[src/rtl/spi_target_pkg.sv]
// Shared types and constants for the SPI target endpoint.
package spi_target_pkg;

  localparam int unsigned BYTE_W = 8;
  localparam int unsigned CNT_W  = $clog2(BYTE_W);

  localparam logic [BYTE_W-1:0] IDLE_BYTE_DEF = 8'hFF;

  typedef enum logic {
    IDLE,
    ACTIVE
  } state_t;

endpackage

[src/rtl/spi_target_sync.sv]
// Multi-flop synchronizer for one asynchronous input, with level and
// single-cycle rise/fall strobes taken from the last two synced samples.
// Flops reset to 0 so that a chip select already held low when reset is
// released does not look like a new falling edge.
module spi_target_sync #(
  parameter int unsigned SYNC_STAGES = 2
) (
  input  logic clk,
  input  logic rst,
  input  logic din,
  output logic level,
  output logic rise,
  output logic fall
);

  logic [SYNC_STAGES-1:0] chain;
  logic                   prev;

  // Synchronizer chain plus one history flop for edge detection
  always_ff @(posedge clk or posedge rst) begin
    if (rst) begin
      chain <= '0;
      prev  <= 1'b0;
    end else begin
      chain <= {chain[SYNC_STAGES-2:0], din};
      prev  <= chain[SYNC_STAGES-1];
    end
  end

  // Edge strobes from the current and previous synced sample
  always_comb begin
    level = chain[SYNC_STAGES-1];
    rise  = level & ~prev;
    fall  = ~level & prev;
  end

endmodule

[src/rtl/spi_target.sv]
// SPI target (mode 0, MSB first) with byte-wide RX/TX holding registers.
// Optional build macro: SPI_TARGET_ERR_EN adds sticky ovr/udr flags and
// an err_clr input.
module spi_target
  import spi_target_pkg::*;
#(
  parameter int unsigned       SYNC_STAGES = 2,
  parameter logic [BYTE_W-1:0] IDLE_BYTE   = IDLE_BYTE_DEF
) (
  input  logic              clk,
  input  logic              rst,
  input  logic              sclk,
  input  logic              cs_n,
  input  logic              mosi,
  output logic              miso,
  output logic              miso_oe,
  output logic [BYTE_W-1:0] rx_data,
  output logic              rx_valid,
  input  logic              rx_rd,
  input  logic [BYTE_W-1:0] tx_data,
  input  logic              tx_wr,
  output logic              tx_empty,
  output logic              busy
`ifdef SPI_TARGET_ERR_EN
  ,
  input  logic              err_clr,
  output logic              ovr,
  output logic              udr
`endif
);

  state_t state, state_nxt;

  logic sclk_lvl, sclk_rise, sclk_fall;
  logic cs_lvl, cs_rise, cs_fall;
  logic mosi_lvl, mosi_rise, mosi_fall;

  logic [CNT_W-1:0]  bit_cnt;
  logic [BYTE_W-2:0] rx_shift;
  logic [BYTE_W-1:0] tx_shift;
  logic [BYTE_W-1:0] hold;
  logic              reload_pend;

  logic              start, stop, shift_in, byte_done, shift_out, reload, load;
  logic [BYTE_W-1:0] load_val;
  logic [BYTE_W-1:0] rx_byte;

  logic unused_sync;
  assign unused_sync = ^{sclk_lvl, cs_lvl, mosi_rise, mosi_fall};

  spi_target_sync #(.SYNC_STAGES(SYNC_STAGES)) u_sync_sclk (
    .clk(clk), .rst(rst), .din(sclk),
    .level(sclk_lvl), .rise(sclk_rise), .fall(sclk_fall)
  );

  spi_target_sync #(.SYNC_STAGES(SYNC_STAGES)) u_sync_cs (
    .clk(clk), .rst(rst), .din(cs_n),
    .level(cs_lvl), .rise(cs_rise), .fall(cs_fall)
  );

  spi_target_sync #(.SYNC_STAGES(SYNC_STAGES)) u_sync_mosi (
    .clk(clk), .rst(rst), .din(mosi),
    .level(mosi_lvl), .rise(mosi_rise), .fall(mosi_fall)
  );

  // State register
  always_ff @(posedge clk or posedge rst) begin
    if (rst) state <= IDLE;
    else     state <= state_nxt;
  end

  // Next state and bus-facing outputs; miso idles high when deselected
  always_comb begin
    state_nxt = state;
    busy      = 1'b0;
    miso_oe   = 1'b0;
    miso      = 1'b1;
    case (state)
      IDLE: begin
        if (cs_fall) state_nxt = ACTIVE;
      end
      ACTIVE: begin
        busy    = 1'b1;
        miso_oe = 1'b1;
        miso    = tx_shift[BYTE_W-1];
        if (cs_rise) state_nxt = IDLE;
      end
      default: state_nxt = IDLE;
    endcase
  end

  // Per-cycle strobes; a deselect in the same cycle as an sclk edge wins
  always_comb begin
    start     = (state == IDLE) && cs_fall;
    stop      = (state == ACTIVE) && cs_rise;
    shift_in  = (state == ACTIVE) && !cs_rise && sclk_rise;
    byte_done = shift_in && (bit_cnt == CNT_W'(BYTE_W - 1));
    shift_out = (state == ACTIVE) && !cs_rise && sclk_fall && (bit_cnt != '0);
    reload    = (state == ACTIVE) && !cs_rise && sclk_fall && (bit_cnt == '0) && reload_pend;
    load      = start || reload;
    load_val  = tx_empty ? IDLE_BYTE : hold;
    rx_byte   = {rx_shift, mosi_lvl};
  end

  // Bit counter and pending-reload flag for the byte boundary
  always_ff @(posedge clk or posedge rst) begin
    if (rst) begin
      bit_cnt     <= '0;
      reload_pend <= 1'b0;
    end else if (start || stop) begin
      bit_cnt     <= '0;
      reload_pend <= 1'b0;
    end else begin
      if (shift_in) bit_cnt <= bit_cnt + 1'b1;
      if (byte_done)   reload_pend <= 1'b1;
      else if (reload) reload_pend <= 1'b0;
    end
  end

  // Receive shift register and RX holding register
  always_ff @(posedge clk or posedge rst) begin
    if (rst) begin
      rx_shift <= '0;
      rx_data  <= '0;
      rx_valid <= 1'b0;
    end else begin
      if (shift_in)  rx_shift <= rx_byte[BYTE_W-2:0];
      if (byte_done) rx_data  <= rx_byte;
      if (byte_done)  rx_valid <= 1'b1;
      else if (rx_rd) rx_valid <= 1'b0;
    end
  end

  // Transmit shift register; a load samples holding before any same-cycle write
  always_ff @(posedge clk or posedge rst) begin
    if (rst) begin
      tx_shift <= '0;
    end else if (load) begin
      tx_shift <= load_val;
    end else if (shift_out) begin
      tx_shift <= {tx_shift[BYTE_W-2:0], 1'b0};
    end
  end

  // TX holding register; a same-cycle write refills it after the load drains it
  always_ff @(posedge clk or posedge rst) begin
    if (rst) begin
      hold     <= '0;
      tx_empty <= 1'b1;
    end else begin
      if (tx_wr) hold <= tx_data;
      if (tx_wr)     tx_empty <= 1'b0;
      else if (load) tx_empty <= 1'b1;
    end
  end

`ifdef SPI_TARGET_ERR_EN
  logic overrun, underrun;

  always_comb begin
    overrun  = byte_done && rx_valid && !rx_rd;
    underrun = load && tx_empty;
  end

  // Sticky error flags; a new event beats a same-cycle clear
  always_ff @(posedge clk or posedge rst) begin
    if (rst) begin
      ovr <= 1'b0;
      udr <= 1'b0;
    end else begin
      if (overrun)      ovr <= 1'b1;
      else if (err_clr) ovr <= 1'b0;
      if (underrun)     udr <= 1'b1;
      else if (err_clr) udr <= 1'b0;
    end
  end
`endif

endmodule

[config.mk]
export PLATFORM = asap7
export DESIGN_NAME = spi_target
export DESIGN_NICKNAME = d
export VERILOG_FILES = /design/src/rtl/spi_target_pkg.sv /design/src/rtl/spi_target_sync.sv /design/src/rtl/spi_target.sv
export SDC_FILE = /design/constraint.sdc
export NUM_CORES = 1
export LEC_CHECK = 0
export ABC_CLOCK_PERIOD_IN_PS = 420
export BUFFER_PORTS_ARGS = -buffer_cell BUFx2_ASAP7_75t_R
export CAP_MARGIN = 0
export CORE_MARGIN = 1.5
export CORE_UTILIZATION = 45
export CORNER = TC
export CTS_BUF_LIST = BUFx2_ASAP7_75t_R BUFx4_ASAP7_75t_R BUFx8_ASAP7_75t_R
export CTS_CLUSTER_DIAMETER = 25
export DETAILED_ROUTE_END_ITERATION = 12
export HOLD_SLACK_MARGIN = 3.0
export MAX_ROUTING_LAYER = M5
export PLACE_DENSITY = 0.7
export SETUP_SLACK_MARGIN = 40.0
export SYNTH_ARGS = -nofsm -noshare
export SYNTH_HDL_FRONTEND = slang
export SYNTH_SLANG_ARGS = --single-unit
[constraint.sdc]
# times in ps, capacitances in fF
create_clock -name clk -period 420 [get_ports clk]
set_clock_uncertainty 15 [all_clocks]
set_input_delay 42 -clock clk [delete_from_list [all_inputs] [get_ports clk]]
set_output_delay 42 -clock clk [all_outputs]
set_load 1 [all_outputs]
* After elaboration in Yosys (flattened, before gate mapping) *
Index checks and enable logic that the tools add are counted.

storage, ports and cells
  bits of input ports = 15
  register bits after elaboration = 46
  logic and storage cells = 61

operators by class
  add/subtract/negate cells = 1
  reduce and logical (&&, ||, !) cells = 19
  bitwise gates (word level) = 9
  equal/unequal tests = 1
  multiplexer cells = 17

operators with widths
  operator                                                        number
  8-bit two-way mux                                               3
  1-bit two-way mux                                               11
  1-bit logical AND                                               9
  2-bit nonzero test                                              4
  3-bit two-way mux                                               2
  3-bit nonzero test                                              2
  1-bit inverter                                                  5
  1-bit bitwise AND                                               4
  3-bit by 1-bit adder with 3-bit output (second input constant)  1
  3-bit == test (second input constant)                           1
  3-bit zero test                                                 1
  1-bit logical OR                                                2
  1-bit case mux with 2 select lines                              1
  1-bit zero test                                                 1

* Longest topological paths before layout *
Gate-level depths: netlist (run 1).

  word-level depth = 10
  depth in mapped cells = 6
  mapped depth without buffers = 5

* Hierarchy *
Synthesis (run 1) repeated with hierarchy kept, for this count alone.

second synthesis, totals
  cell total of the unflattened synthesis = 206
  area, all modules = 32.032 sq um

modules (own cells, without submodules)
  module           times used  area each (sq um)  cells each
  spi_target       1           27.265             179
  spi_target_sync  3           1.589              9

* Worst setup path before layout (run 1) *
OpenSTA, ideal clock, no wires.

  kind = register -> register
  start = reg u_sync_cs.chain[1]
  end = reg rx_data[0]
  cell stages (with the launch flop) = 7
  library setup time = 26.6 ps
  slack = 158.7 ps
  arrival time = 219.7 ps
  buffers on the path = 1
  data required time = 378.4 ps
  cell sequence = DFFASRHQNx1 > INVx4 > AO21x2 > OR5x1 > BUFx6f > AND2x2 > AOI21x1

between the ends
  longest elaborated chain between the ends = 5

RTL lines
  what                            RTL line               RTL
  from (decl)                     spi_target_sync.sv:16  logic [SYNC_STAGES-1:0] chain;
  from (signal assigned)          spi_target_sync.sv:25  chain <= {chain[SYNC_STAGES-2:0], din};
  1-bit bitwise AND               spi_target_sync.sv:33  rise = level & ~prev;
  1-bit zero test                 spi_target.sv:96       shift_in = (state == ACTIVE) && !cs_rise && sclk_rise;
  1-bit logical AND (2 in a row)  spi_target.sv:96
  1-bit logical AND               spi_target.sv:97       byte_done = shift_in && (bit_cnt == CNT_W'(BYTE_W - 1));
  to (signal assigned)            spi_target.sv:128      if (byte_done) rx_data <= rx_byte;
  to (decl)                       spi_target.sv:17       output logic [BYTE_W-1:0] rx_data,

No other way between the ends.
A chain may end at the register's enable or synchronous reset.

* Worst setup path in the final report (run 1) *
  start = reg u_sync_cs.chain[1]
  end = reg bit_cnt[1]

between the ends
  longest elaborated chain between the ends = 5

RTL lines
  what                                                                      RTL line                                      RTL
  1-bit bitwise AND or 1-bit inverter (tied branches)                       spi_target_sync.sv:33, spi_target_sync.sv:34
  1-bit zero test or 1-bit bitwise AND (tied branches)                      spi_target.sv:96, spi_target_sync.sv:34
  1-bit logical AND, on equally long branches                               spi_target.sv:96, spi_target.sv:94
  1-bit logical AND or 1-bit logical OR (tied branches)                     spi_target.sv:96, spi_target.sv:110
  2-bit nonzero test (no source line) or 3-bit two-way mux (tied branches)  -
  to (signal assigned)                                                      spi_target.sv:114                             if (shift_in) bit_cnt <= bit_cnt + 1'b1;
  to (decl)                                                                 spi_target.sv:38                              logic [CNT_W-1:0] bit_cnt;

Parallel ways exist; a longest one is shown, timed or not.

==> results of run 1 <==
-- Yosys cell counts --
master	count	share of area, %
NAND3x1	1	0.55
OA21x2	11	3.8
AND3x1	10	3.0
INVx2	3	0.59
AO22x1	6	2.7
DFFASRHQNx1	46	59
OAI21x1	2	0.79
OR4x1	2	0.69
AOI22x1	6	3.0
OR3x1	4	1.2
INVx1	20	3.0
MAJx2	1	0.45
BUFx3	2	0.59
AND2x4	1	0.50
AND4x2	1	0.40
INVx4	1	0.30
AO32x1	1	0.40
AO21x2	2	0.69
AND2x2	10	3.0
TIEHIx1	1	0.15
NOR2x2	1	0.50
OA211x2	2	0.79
BUFx2	2	0.50
NAND2x1	15	4.5
AO21x1	2	0.59
NOR2x1	1	0.30
BUFx6f	1	0.50
OR5x1	1	0.40
AOI21x1	17	6.7
OR2x2	1	0.30
-- final cells by class --
class | instances | area, µm²
clock buffer | 6 | 0.437
clock inverter | 2 | 0.160
fill | 335 | 25.5
inverter | 24 | 1.15
multi-input combinational | 98 | 10.3
sequential | 46 | 17.4
tap | 58 | 1.69
tie | 46 | 2.01
timing repair buffer | 58 | 4.24
-- placed cells by master, fill, tap and decap left out, types with 2 or more instances in the layout --
master	n
AND3x1	10
AO22x1	6
AO21x1	2
OR4x1	2
OAI21x1	2
DFFASRHQNx1	46
OA21x2	11
AO21x2	2
OR3x1	4
TIEHIx1	46
BUFx2	63
AND2x2	10
NAND2x1	15
OA211x2	2
AOI22x1	6
AOI21x1	17
INVx2	5
INVx1	19
-- metal layers --
| layer | part of all wire (%) | vias up |
|---|---|---|
| M1 | - | 745 |
| M2 | 39 | 1087 |
| M3 | 50 | 81 |
| M4 | 5.8 | 21 |
| M5 | 4.0 | 0 |
| M6 | 0 | 0 |
| M7 | 0 | - |
-- tightest hold or removal path, delay by kind of cell --
family	cells	cell delay (ps)
buffers and inverters	4	67
-- state kept, by name, indices dropped and copies added (netlist names) --
signal / count
rx_valid: 1
bit_cnt: 3
rx_data: 8
state: 1
u_sync_cs.prev: 1
u_sync_sclk.prev: 1
u_sync_sclk.chain: 2
rx_shift: 7
u_sync_cs.chain: 2
tx_shift: 8
tx_empty: 1
u_sync_mosi.chain: 2
hold: 8
reload_pend: 1
-- worst paths after layout --
kind	slack, ps	end	cells after the start	startpoint
worst min register to register	30	u_sync_sclk.chain[1]	1	u_sync_sclk.chain[0]
worst max-delay path	123	bit_cnt[1]	5	u_sync_cs.chain[1]
max in group asynchronous	273	u_sync_sclk.prev	5	rst
min in group asynchronous	18	u_sync_mosi.chain[0]	4	rst
worst min-delay path	13	u_sync_cs.chain[0]	4	cs_n
worst max register to register	123	bit_cnt[1]	5	u_sync_cs.chain[1]
-- kinds of logic after synthesis --
group                    synth area share [%]
AO/OA/AOI/OAI                            19.5
AND/OR/NAND/NOR                          15.2
flip-flops                               59.3
buffers and inverters                    5.45
adder cells (fa/ha/maj)                 0.446
other                                   0.149
-- report_power, final --
| part | internal [mW] | switching (mW) |
|---|---|---|
| logic | 0.0291 | 0.0282 |
| clock network | 0.0167 | 0.0413 |
| registers | 0.129 | 0.0193 |
==> summary.txt, run 1 <==
Clocking
  • Total number of clock tree sinks: 46
  • Post-CTS setup buffer count: 0
  • Root buffer selected by CTS: BUFx2
  • Post-CTS resize count: 0
  • Clock transition at the registers of the reported paths: 44 ps
  • Clock Path Buffers: 2
  • TritonCTS clock tree: done
  • Number of hold-repair buffers added at the cts stage: 30
  • Clock H-tree levels: 2
  • Number of buffers created by CTS: 5
  • Worst-skew pair later-pin latency: 57 ps

Setup path
  • Slowest cell on the critical path: DFFASRHQNx1
  • Worst path arrival time: 339 ps
  • Crit path kind: flip-flop to flip-flop
  • Critical Path Sink Type: flip-flop
  • Biggest cell delay along the critical path: 85 ps
  • CP startpoint kind: flip-flop
  • Largest delay contributor family on the critical path: simple AND/OR/NAND/NOR gates
  • Sequence of cells on the critical path: INVx4 -> OR3x1 -> OA211x2 -> OR2x2 -> OA21x2
  • Crit path buffers/inverters: 1
  • Data required time of the worst path: 462 ps
  • Critical Path Fanout Max: 13

Route
  • Antenna-violating nets left: 0
  • DR vias/cell: 5.72
  • Pre-antenna DRT Iters: 3
  • Routed length on M4: 28 µm
  • Wl on M2: 189 µm
  • Drt wl/cell: 1.42 µm
  • Total via count in the routed design: 1934
  • Sum of routed wire length over all layers: 480 µm
  • M3 WL: 242 µm
  • DRT iter0 DRCs: 51
  • Number of remaining DRC errors: 0

Finish
  • Fraction of final layout cells sized beyond drive strength 1: 36.1%
  • Final Instance Count excl. Fillers: 338
  • Diode count: 0
  • Layout Nets: 294
  • Area of all placed cells without fillers: 37.5 µm²
  • End-of-flow core utilization: 59.5%
  • Area added between synthesis and finish: 27.4%

Floorplanning
  • I/O pin total: 28
  • Placeable Area: 63.0 µm²
  • Die footprint: 123 µm²
  • Number of rows created at floorplan: 29
  • Initial standard-cell utilization of the core: 46.7%
  • Die span in y: 11.1 µm
  • Die span in x: 11.1 µm

Placed design
  • Setup Slack @ Placement: 123 ps
  • Number of buffers inserted by port buffering: 27
  • Number of placed instances with taps included: 300
  • Placed instance area: 34.7 µm²
  • Half-perimeter wire length after placement: 340 µm
  • Weighted congestion at the end of routability-driven global placement: 0.531

Yosys
  • Number of unique standard cell types used by synthesis: 30
  • Summed instance area of the synthesized netlist: 29.4 µm²
  • Post-synthesis cell count: 174
  • Mean instance size in the synthesized netlist: 0.169 µm²
  • Number of register bits inferred by synthesis: 46
  • Number of synthesis warnings: 1
  • Proportion of synthesized chip area in sequential cells: 59.3%

Global route
  • Routing usage on M3: 10.5%
  • Maximum number of pins on one net before global-route repair: 25
  • GRT Total Usage: 6.82%
  • Number of global-route vias before repair: 1876
  • First-pass GRT wire length: 844 µm
  • GR Layer Usage M2: 11.3%
  • Busiest metal layer after global routing: M2
  • Routing usage on M4: 1.99%
  • Total congestion overflow: 0

STA
  • Final worst path period share: 70.7%
  • Final slew viol count: 0
  • Unrepaired setup endpoints after global routing: no
  • Highest Clock Rate: 3370 MHz
  • Final count of hold timing violations: 0
  • Period minus WS final: 297 ps
  • Setup-failing EPs final: 0
  • Total negative slack for setup checks: 0 ps
  • Setup slack after layout: 123 ps
  • Worst slew pin tran: 140 ps
  • Hold slack: 13.3 ps
  • Worst slew slack as a fraction of its limit: 56.1%

Power and ir drop
  • Cell leakage power: 23.8 nW
  • Worst IR Drop VDD: 0.00145 V
  • Ratio of total power to cell area: 7040 nW/µm²
  • Sum of internal, switching and leakage power: 0.264 mW

Min path
  • HP Class: input pin to flip-flop

Job
  • Max-Cap Viols: 0

Status
  • Result of the run: complete, no violations
(Power assumes the default switching activity.)
==> run 2: changes to the inputs <==
- ABC_CLOCK_PERIOD_IN_PS: 420 -> 240
- PLACE_DENSITY: 0.7 -> 0.72
- clock period: 420 -> 240 ps (I/O delays scaled with it)
==> run 2 against run 1 <==
The run now ends with negative setup slack unresolved. Die area stayed put. Total power increased by 94%. Via count increased by 12%. Sequential cell count unchanged. Sequential share of layout area is 5.5 points lower. Non-clock buffer count is 47 higher. Combinational power rose to 2.5 times the previous value. Cell count increased by 14%. Routed wire length rose by 15%.
==> summary.txt, run 2 (same netlist as run 1, synthesis figures left out) <==
Floorplanning
  • Die footprint: 123 µm² (unchanged)
  • Placeable Area: 63.0 µm² (unchanged)
  • Die span in x: 11.1 µm (unchanged)
  • Initial standard-cell utilization of the core: 46.7% (unchanged)
  • I/O pin total: 28 (unchanged)
  • Number of rows created at floorplan: 29 (unchanged)
  • Die span in y: 11.1 µm (unchanged)

Finish
  • Diode count: 0 (unchanged)
  • Most frequent standard cell in the layout excluding fill and tap cells: BUFx2
  • Fraction of final layout cells sized beyond drive strength 1: 48.5% (+12 points)
  • Layout Nets: 342 (+16%)
  • Commonest cells after routing, fill and taps aside: BUFx2, DFFASRHQNx1, TIEHIx1
  • Area added between synthesis and finish: 44.5%
  • Largest registers: hold: 8 flops, rx_data: 8 flops, tx_shift: 8 flops

Setup path
  • CP startpoint kind: flip-flop
  • Data required time of the worst path: 268 ps (-194 ps)
  • Cell count of the worst reg-to-reg path: 6 (+1)
  • Critical Path Fanout Max: 4 (-9)
  • Critical Path Sink Type: flip-flop
  • Worst path arrival time: 295 ps (-44 ps)
  • Crit path kind: flip-flop to flip-flop

Route
  • DR vias/cell: 5.61 (-2.0%)
  • Drt wl/cell: 1.43 µm (+0.52%)
  • Total via count in the routed design: 2165 (+12%)
  • DRT iter0 DRCs: 33 (-35%)
  • Sum of routed wire length over all layers: 551 µm (+15%)
  • Number of remaining DRC errors: 0 (unchanged)
  • Pre-antenna DRT Iters: 3 (unchanged)
  • Antenna-violating nets left: 0 (unchanged)

STA
  • Setup-failing EPs final: 25 (+25)
  • Final worst path period share: 111% (+41 points)
  • Hold slack: 12.0 ps (-1.29 ps)
  • Final count of hold timing violations: 0 (unchanged)
  • Worst slew pin tran: 139 ps (-0.985 ps)
  • Period minus WS final: 267 ps (-30.0 ps)
  • Final slew viol count: 0 (unchanged)
  • Unrepaired setup endpoints after global routing: yes
  • Total negative slack for setup checks: -404 ps (-404 ps)
  • Worst slew slack as a fraction of its limit: 56.4% (+0.31 points)
  • Setup slack after layout: -27.1 ps (-150 ps)
  • Highest Clock Rate: 3740 MHz (+11%)

Job
  • Max-Cap Viols: 0 (unchanged)

Clocking
  • TritonCTS clock tree: done
  • Clock H-tree levels: 2 (unchanged)
  • Worst-skew pair later-pin latency: 56 ps (about the same)
  • Clock transition at the registers of the reported paths: 42 ps (-2 ps)
  • Total number of clock tree sinks: 46 (unchanged)
  • Root buffer selected by CTS: BUFx2
  • Number of buffers created by CTS: 5 (unchanged)
  • Clock Path Buffers: 2 (unchanged)

Power and ir drop
  • Worst IR Drop VDD: 0.00337 V (+130%)
  • Ratio of total power to cell area: 12100 nW/µm² (+71%)
  • Cell leakage power: 32.1 nW (+35%)

Status
  • Violations in the final reports: negative setup slack
  • Result of the run: finished with violations

Global route
  • Number of global-route vias before repair: 2125 (+13%)
  • GRT Total Usage: 7.28% (+0.45 points)
  • Total congestion overflow: 0 (unchanged)
  • Maximum number of pins on one net before global-route repair: 22 (-12%)
  • First-pass GRT wire length: 906 µm (+7.3%)

Min path
  • HP Class: input pin to flip-flop
  • Hold Path Depth: 5 (+1)

Placed design
  • Half-perimeter wire length after placement: 368 µm (+8.2%)
  • Number of buffers inserted by port buffering: 27 (unchanged)
  • Weighted congestion at the end of routability-driven global placement: 0.580 (+9.2%)
-- run 2: worst max-delay path: stages, from the launching register on --
cell and delay (ps):
DFFASRHQNx1 77, INVx4 11, AO21x2 29, BUFx3 21, OR4x1 43, OA211x2 43
AOI21x1 13
-- run 2: area by class of cell --
class / count / area [µm²]
clock buffer: 7 / 0.612
clock inverter: 1 / 0.0583
fill: 319 / 20.5
inverter: 24 / 1.20
multi-input combinational: 99 / 10.7
sequential: 46 / 17.4
tap: 58 / 1.69
tie: 46 / 2.01
timing repair buffer: 105 / 8.81
-- run 2: report_power, final --
part | internal (mW) | switching [mW] | total [mW]
logic | 0.0806 | 0.0644 | 0.145
clock network | 0.0404 | 0.0705 | 0.111
registers | 0.226 | 0.0305 | 0.257
-- run 2: worst paths after layout --
path	end	slack, ps	from
worst max register to register	tx_shift[0]	-27	u_sync_cs.chain[1]
max in group asynchronous	tx_empty	136	rst
worst max-delay path	tx_shift[0]	-27	u_sync_cs.chain[1]
worst min register to register	u_sync_mosi.chain[1]	24	u_sync_mosi.chain[0]
worst min-delay path	u_sync_sclk.chain[0]	12	sclk
min in group asynchronous	u_sync_sclk.chain[0]	19	rst
-- run 2: per-layer routing --
metal | GRT usage, % | wire [µm] | vias up
M5 | 1.79 | 16 | 0
M1 | - | - | 845
M6 | - | 0 | 0
M3 | 12.4 | 298 | 93
M4 | 2.02 | 42 | 17
M2 | 10.8 | 194 | 1210
M7 | - | 0 | -
-- run 2: timing repair --
action,in CTS,in global routing
endpoints found under the setup margin,34,42
resized for setup,17,10
gates cloned,0,1
pin swaps,11,9
hold endpoints to repair,37,0
hold buffers,44,0
setup buffers,5,5
-- run 2: stage by stage --
stage	utilization, %	instances	power [mW]	setup WS, ps	area [µm²]
after floorplan	-	219	0.344	-21.3	31.5
after global placement	58.8	323	0.379	-23.7	37.1
after detailed placement	58.8	323	0.380	-28.9	37.1
after CTS	66.4	380	0.508	-23.6	41.8
after global routing	67.5	386	0.528	-30.4	42.5
final	67.5	386	0.513	-27.1	42.5
==> run 3: changes to the inputs <==
- CTS_BUF_LIST: BUFx2_ASAP7_75t_R BUFx4_ASAP7_75t_R BUFx8_ASAP7_75t_R -> BUFx8_ASAP7_75t_R BUFx16f_ASAP7_75t_R
- CTS_CLUSTER_DIAMETER: 25 -> not set
==> run 3 against run 2 <==
Critical endpoint is now rx_data[4]. Global-route usage down 0.45 points. Utilization down 1.7 points. Largest cell class unchanged. First-iteration DRC count down 3.0%. Highest routed layer unchanged. The flow still finishes with violations (negative setup slack).
==> summary.txt, run 3 (same netlist as run 1, synthesis figures left out) <==
STA
  • Unrepaired setup endpoints after global routing: yes
  • Worst slew slack as a fraction of its limit: 57.7% (+1.3 points)
  • Total negative slack for setup checks: -300 ps (+104 ps)
  • Final count of hold timing violations: 0 (unchanged)
  • Period minus WS final: 261 ps (-5.97 ps)
  • Setup slack after layout: -21.1 ps (+5.97 ps)
  • Highest Clock Rate: 3830 MHz (+2.3%)
  • Final slew viol count: 0 (unchanged)
  • Hold slack: 5.63 ps (-6.37 ps)
  • Final worst path period share: 109% (-2.5 points)
  • Setup-failing EPs final: 20 (-20%)
  • Worst slew pin tran: 135 ps (-4.07 ps)

Clocking
  • Worst-skew pair later-pin latency: 49 ps (-8 ps)
  • Clock transition at the registers of the reported paths: 18 ps (-24 ps)
  • TritonCTS clock tree: done
  • Total number of clock tree sinks: 46 (unchanged)
  • Root buffer selected by CTS: BUFx8
  • Clock H-tree levels: 2 (unchanged)
  • Number of buffers created by CTS: 5 (unchanged)
  • Clock Path Buffers: 2 (unchanged)

Floorplanning
  • Die span in x: 11.1 µm (unchanged)
  • Die span in y: 11.1 µm (unchanged)
  • Number of rows created at floorplan: 29 (unchanged)
  • Initial standard-cell utilization of the core: 46.7% (unchanged)
  • I/O pin total: 28 (unchanged)
  • Placeable Area: 63.0 µm² (unchanged)
  • Die footprint: 123 µm² (unchanged)

Route
  • DR vias/cell: 5.65 (+0.76%)
  • Number of remaining DRC errors: 0 (unchanged)
  • Drt wl/cell: 1.43 µm (+0.21%)
  • Routed length on M4: 35 µm (-17%)
  • Top layer used by detailed routing: M5
  • Total via count in the routed design: 2074 (-4.2%)
  • Pre-antenna DRT Iters: 3 (unchanged)
  • DRT iter0 DRCs: 32 (-3.0%)
  • Wl on M2: 190 µm (-2.1%)
  • Antenna-violating nets left: 0 (unchanged)
  • Sum of routed wire length over all layers: 525 µm (-4.7%)
  • M3 WL: 284 µm (-4.7%)

Setup path
  • Internal reg-to-reg setup slack: -21 ps (+6 ps)
  • Critical Path Sink Type: flip-flop
  • Crit path buffers/inverters: 2 (unchanged)
  • CP startpoint kind: flip-flop
  • Cell count of the worst reg-to-reg path: 6 (unchanged)
  • Timing endpoint of the critical path: rx_data[4]
  • Crit path kind: flip-flop to flip-flop
  • Worst path arrival time: 275 ps (-19 ps)
  • Slowest cell on the critical path: DFFASRHQNx1
  • Startpoint of the lowest-slack register-to-register path: u_sync_cs.chain[1]
  • Critical Path Fanout Max: 5 (+1)
  • Largest delay contributor family on the critical path: simple AND/OR/NAND/NOR gates
  • Destination of the worst register-to-register timing path: rx_data[4]
  • Depth of the critical timing path with buffers and inverters included: 6 (unchanged)
  • Sequence of cells on the critical path: INVx4 -> AO21x2 -> BUFx6f -> OR5x2 -> AND2x2 -> AOI21x1
  • Data required time of the worst path: 254 ps (-13 ps)
  • Biggest cell delay along the critical path: 70 ps (-7 ps)
  • Critical path startpoint: u_sync_cs.chain[1]

Finish
  • Filler cell count in the final layout: 332 (+4.1%)
  • Fraction of final layout cells sized beyond drive strength 1: 44.7% (-3.8 points)
  • Area used by multi-input combinational logic: 10.7 µm² (-0.14%)
  • Largest registers: hold: 8 flops, rx_data: 8 flops, tx_shift: 8 flops
  • End-of-flow core utilization: 65.7% (-1.7 points)
  • Area used by sequential logic in the layout: 17.4 µm² (unchanged)
  • Layout Nets: 323 (-5.6%)
  • Commonest cells after routing, fill and taps aside: BUFx2, DFFASRHQNx1, TIEHIx1
  • Final Instance Count excl. Fillers: 367 (-4.9%)
  • Area added between synthesis and finish: 40.8%
  • Most frequent standard cell in the layout excluding fill and tap cells: BUFx2
  • Diode count: 0 (unchanged)

Status
  • Result of the run: finished with violations
  • Violations in the final reports: negative setup slack

Placed design
  • Number of placed instances with taps included: 323 (unchanged)
  • Weighted congestion at the end of routability-driven global placement: 0.580 (unchanged)
  • Half-perimeter wire length after placement: 368 µm (unchanged)
  • Number of buffers inserted by port buffering: 27 (unchanged)

Power and ir drop
  • Ratio of total power to cell area: 13400 nW/µm² (+11%)
  • Proportion of power drawn by combinational gates: 24.9% (-3.4 points)
  • Cell leakage power: 30.2 nW (-5.8%)
  • Internal power: 0.392 mW (+13%)
  • Reg power frac: 46.5% (-3.6 points)
  • Worst IR Drop VDD: 0.00394 V (+17%)
  • Net switching power: 0.165 mW (-0.37%)
  • Fraction of power consumed by the clock network: 28.6% (+7.0 points)
  • Sw Ratio: 29.6% (-2.6 points)

Global route
  • Maximum number of pins on one net before global-route repair: 22 (unchanged)
  • First-pass GRT wire length: 855 µm (-5.6%)
  • Number of global-route vias before repair: 2013 (-5.3%)
  • GRT Total Usage: 6.83% (-0.45 points)
  • Total congestion overflow: 0 (unchanged)

Min path
  • HP Class: input pin to async pin

Job
  • Max-Cap Viols: 0 (unchanged)
==> run 3: layout make-up <==
class	count	share of cell area (%)
Sequential cell	46	42.1
Clock inverter	2	0.246
Clock buffer	6	2.53
Tie cell	46	4.86
Timing Repair Buffer	86	17.5
Inverter	24	2.89
Tap cell	58	4.08
Multi-Input combinational cell	99	25.8
==> run 3: power groups by stage <==
stage	registers (mW)	logic (mW)	clock network [mW]
global route	0.261	0.145	0.166
finish	0.259	0.139	0.159
floorplan	0.262	0.0827	0
detailed placement	0.262	0.118	0
CTS	0.259	0.132	0.160
global placement	0.262	0.117	0
==> run 3: worst reg2reg max path, stage delays in order, from the launching register on <==
cell,delay (ps)
DFFASRHQNx1,70
INVx4,12
AO21x2,29
BUFx6f,20
OR5x2,55
AND2x2,29
AOI21x1,13
==> run 3: layer usage <==
| layer | vias to the layer above | track usage (%) |
|---|---|---|
| M1 | 807 | - |
| M2 | 1160 | 10.5 |
| M3 | 91 | 11.6 |
| M4 | 16 | 1.83 |
| M5 | 0 | 1.48 |
| M6 | 0 | - |
| M7 | - | - |
==> run 3: metrics by stage <==
step / worst slack, ps / power [mW] / cell area, µm²
global placement: -23.7 / 0.379 / 37.1
floorplan: -21.3 / 0.344 / 31.5
CTS: -20.3 / 0.551 / 41.0
detailed placement: -28.9 / 0.380 / 37.1
global route: -25.1 / 0.572 / 41.4
finish: -21.1 / 0.557 / 41.4
==> run 3: worst min path at each step <==
stage / from / to / slack, ps / cells past startpoint
2_1_floorplan: cs_n / u_sync_cs.chain[0] / -1 / 0
4_1_cts: rst / tx_shift[4] / 7 / 4
6_report: rst / tx_shift[0] / 6 / 4
3_3_place_gp: cs_n / u_sync_cs.chain[0] / 14 / 1
5_1_grt: rst / tx_shift[4] / 9 / 4
3_5_place_dp: cs_n / u_sync_cs.chain[0] / 15 / 1
==> run 3: repair_timing <==
item	4_1_cts	5_1_grt
resized for setup	11	5
endpoints found under the setup margin	33	32
cloned	0	1
hold buffers	30	0
setup buffers	3	2
endpoints found under the hold margin	26	0
pin swaps	7	11
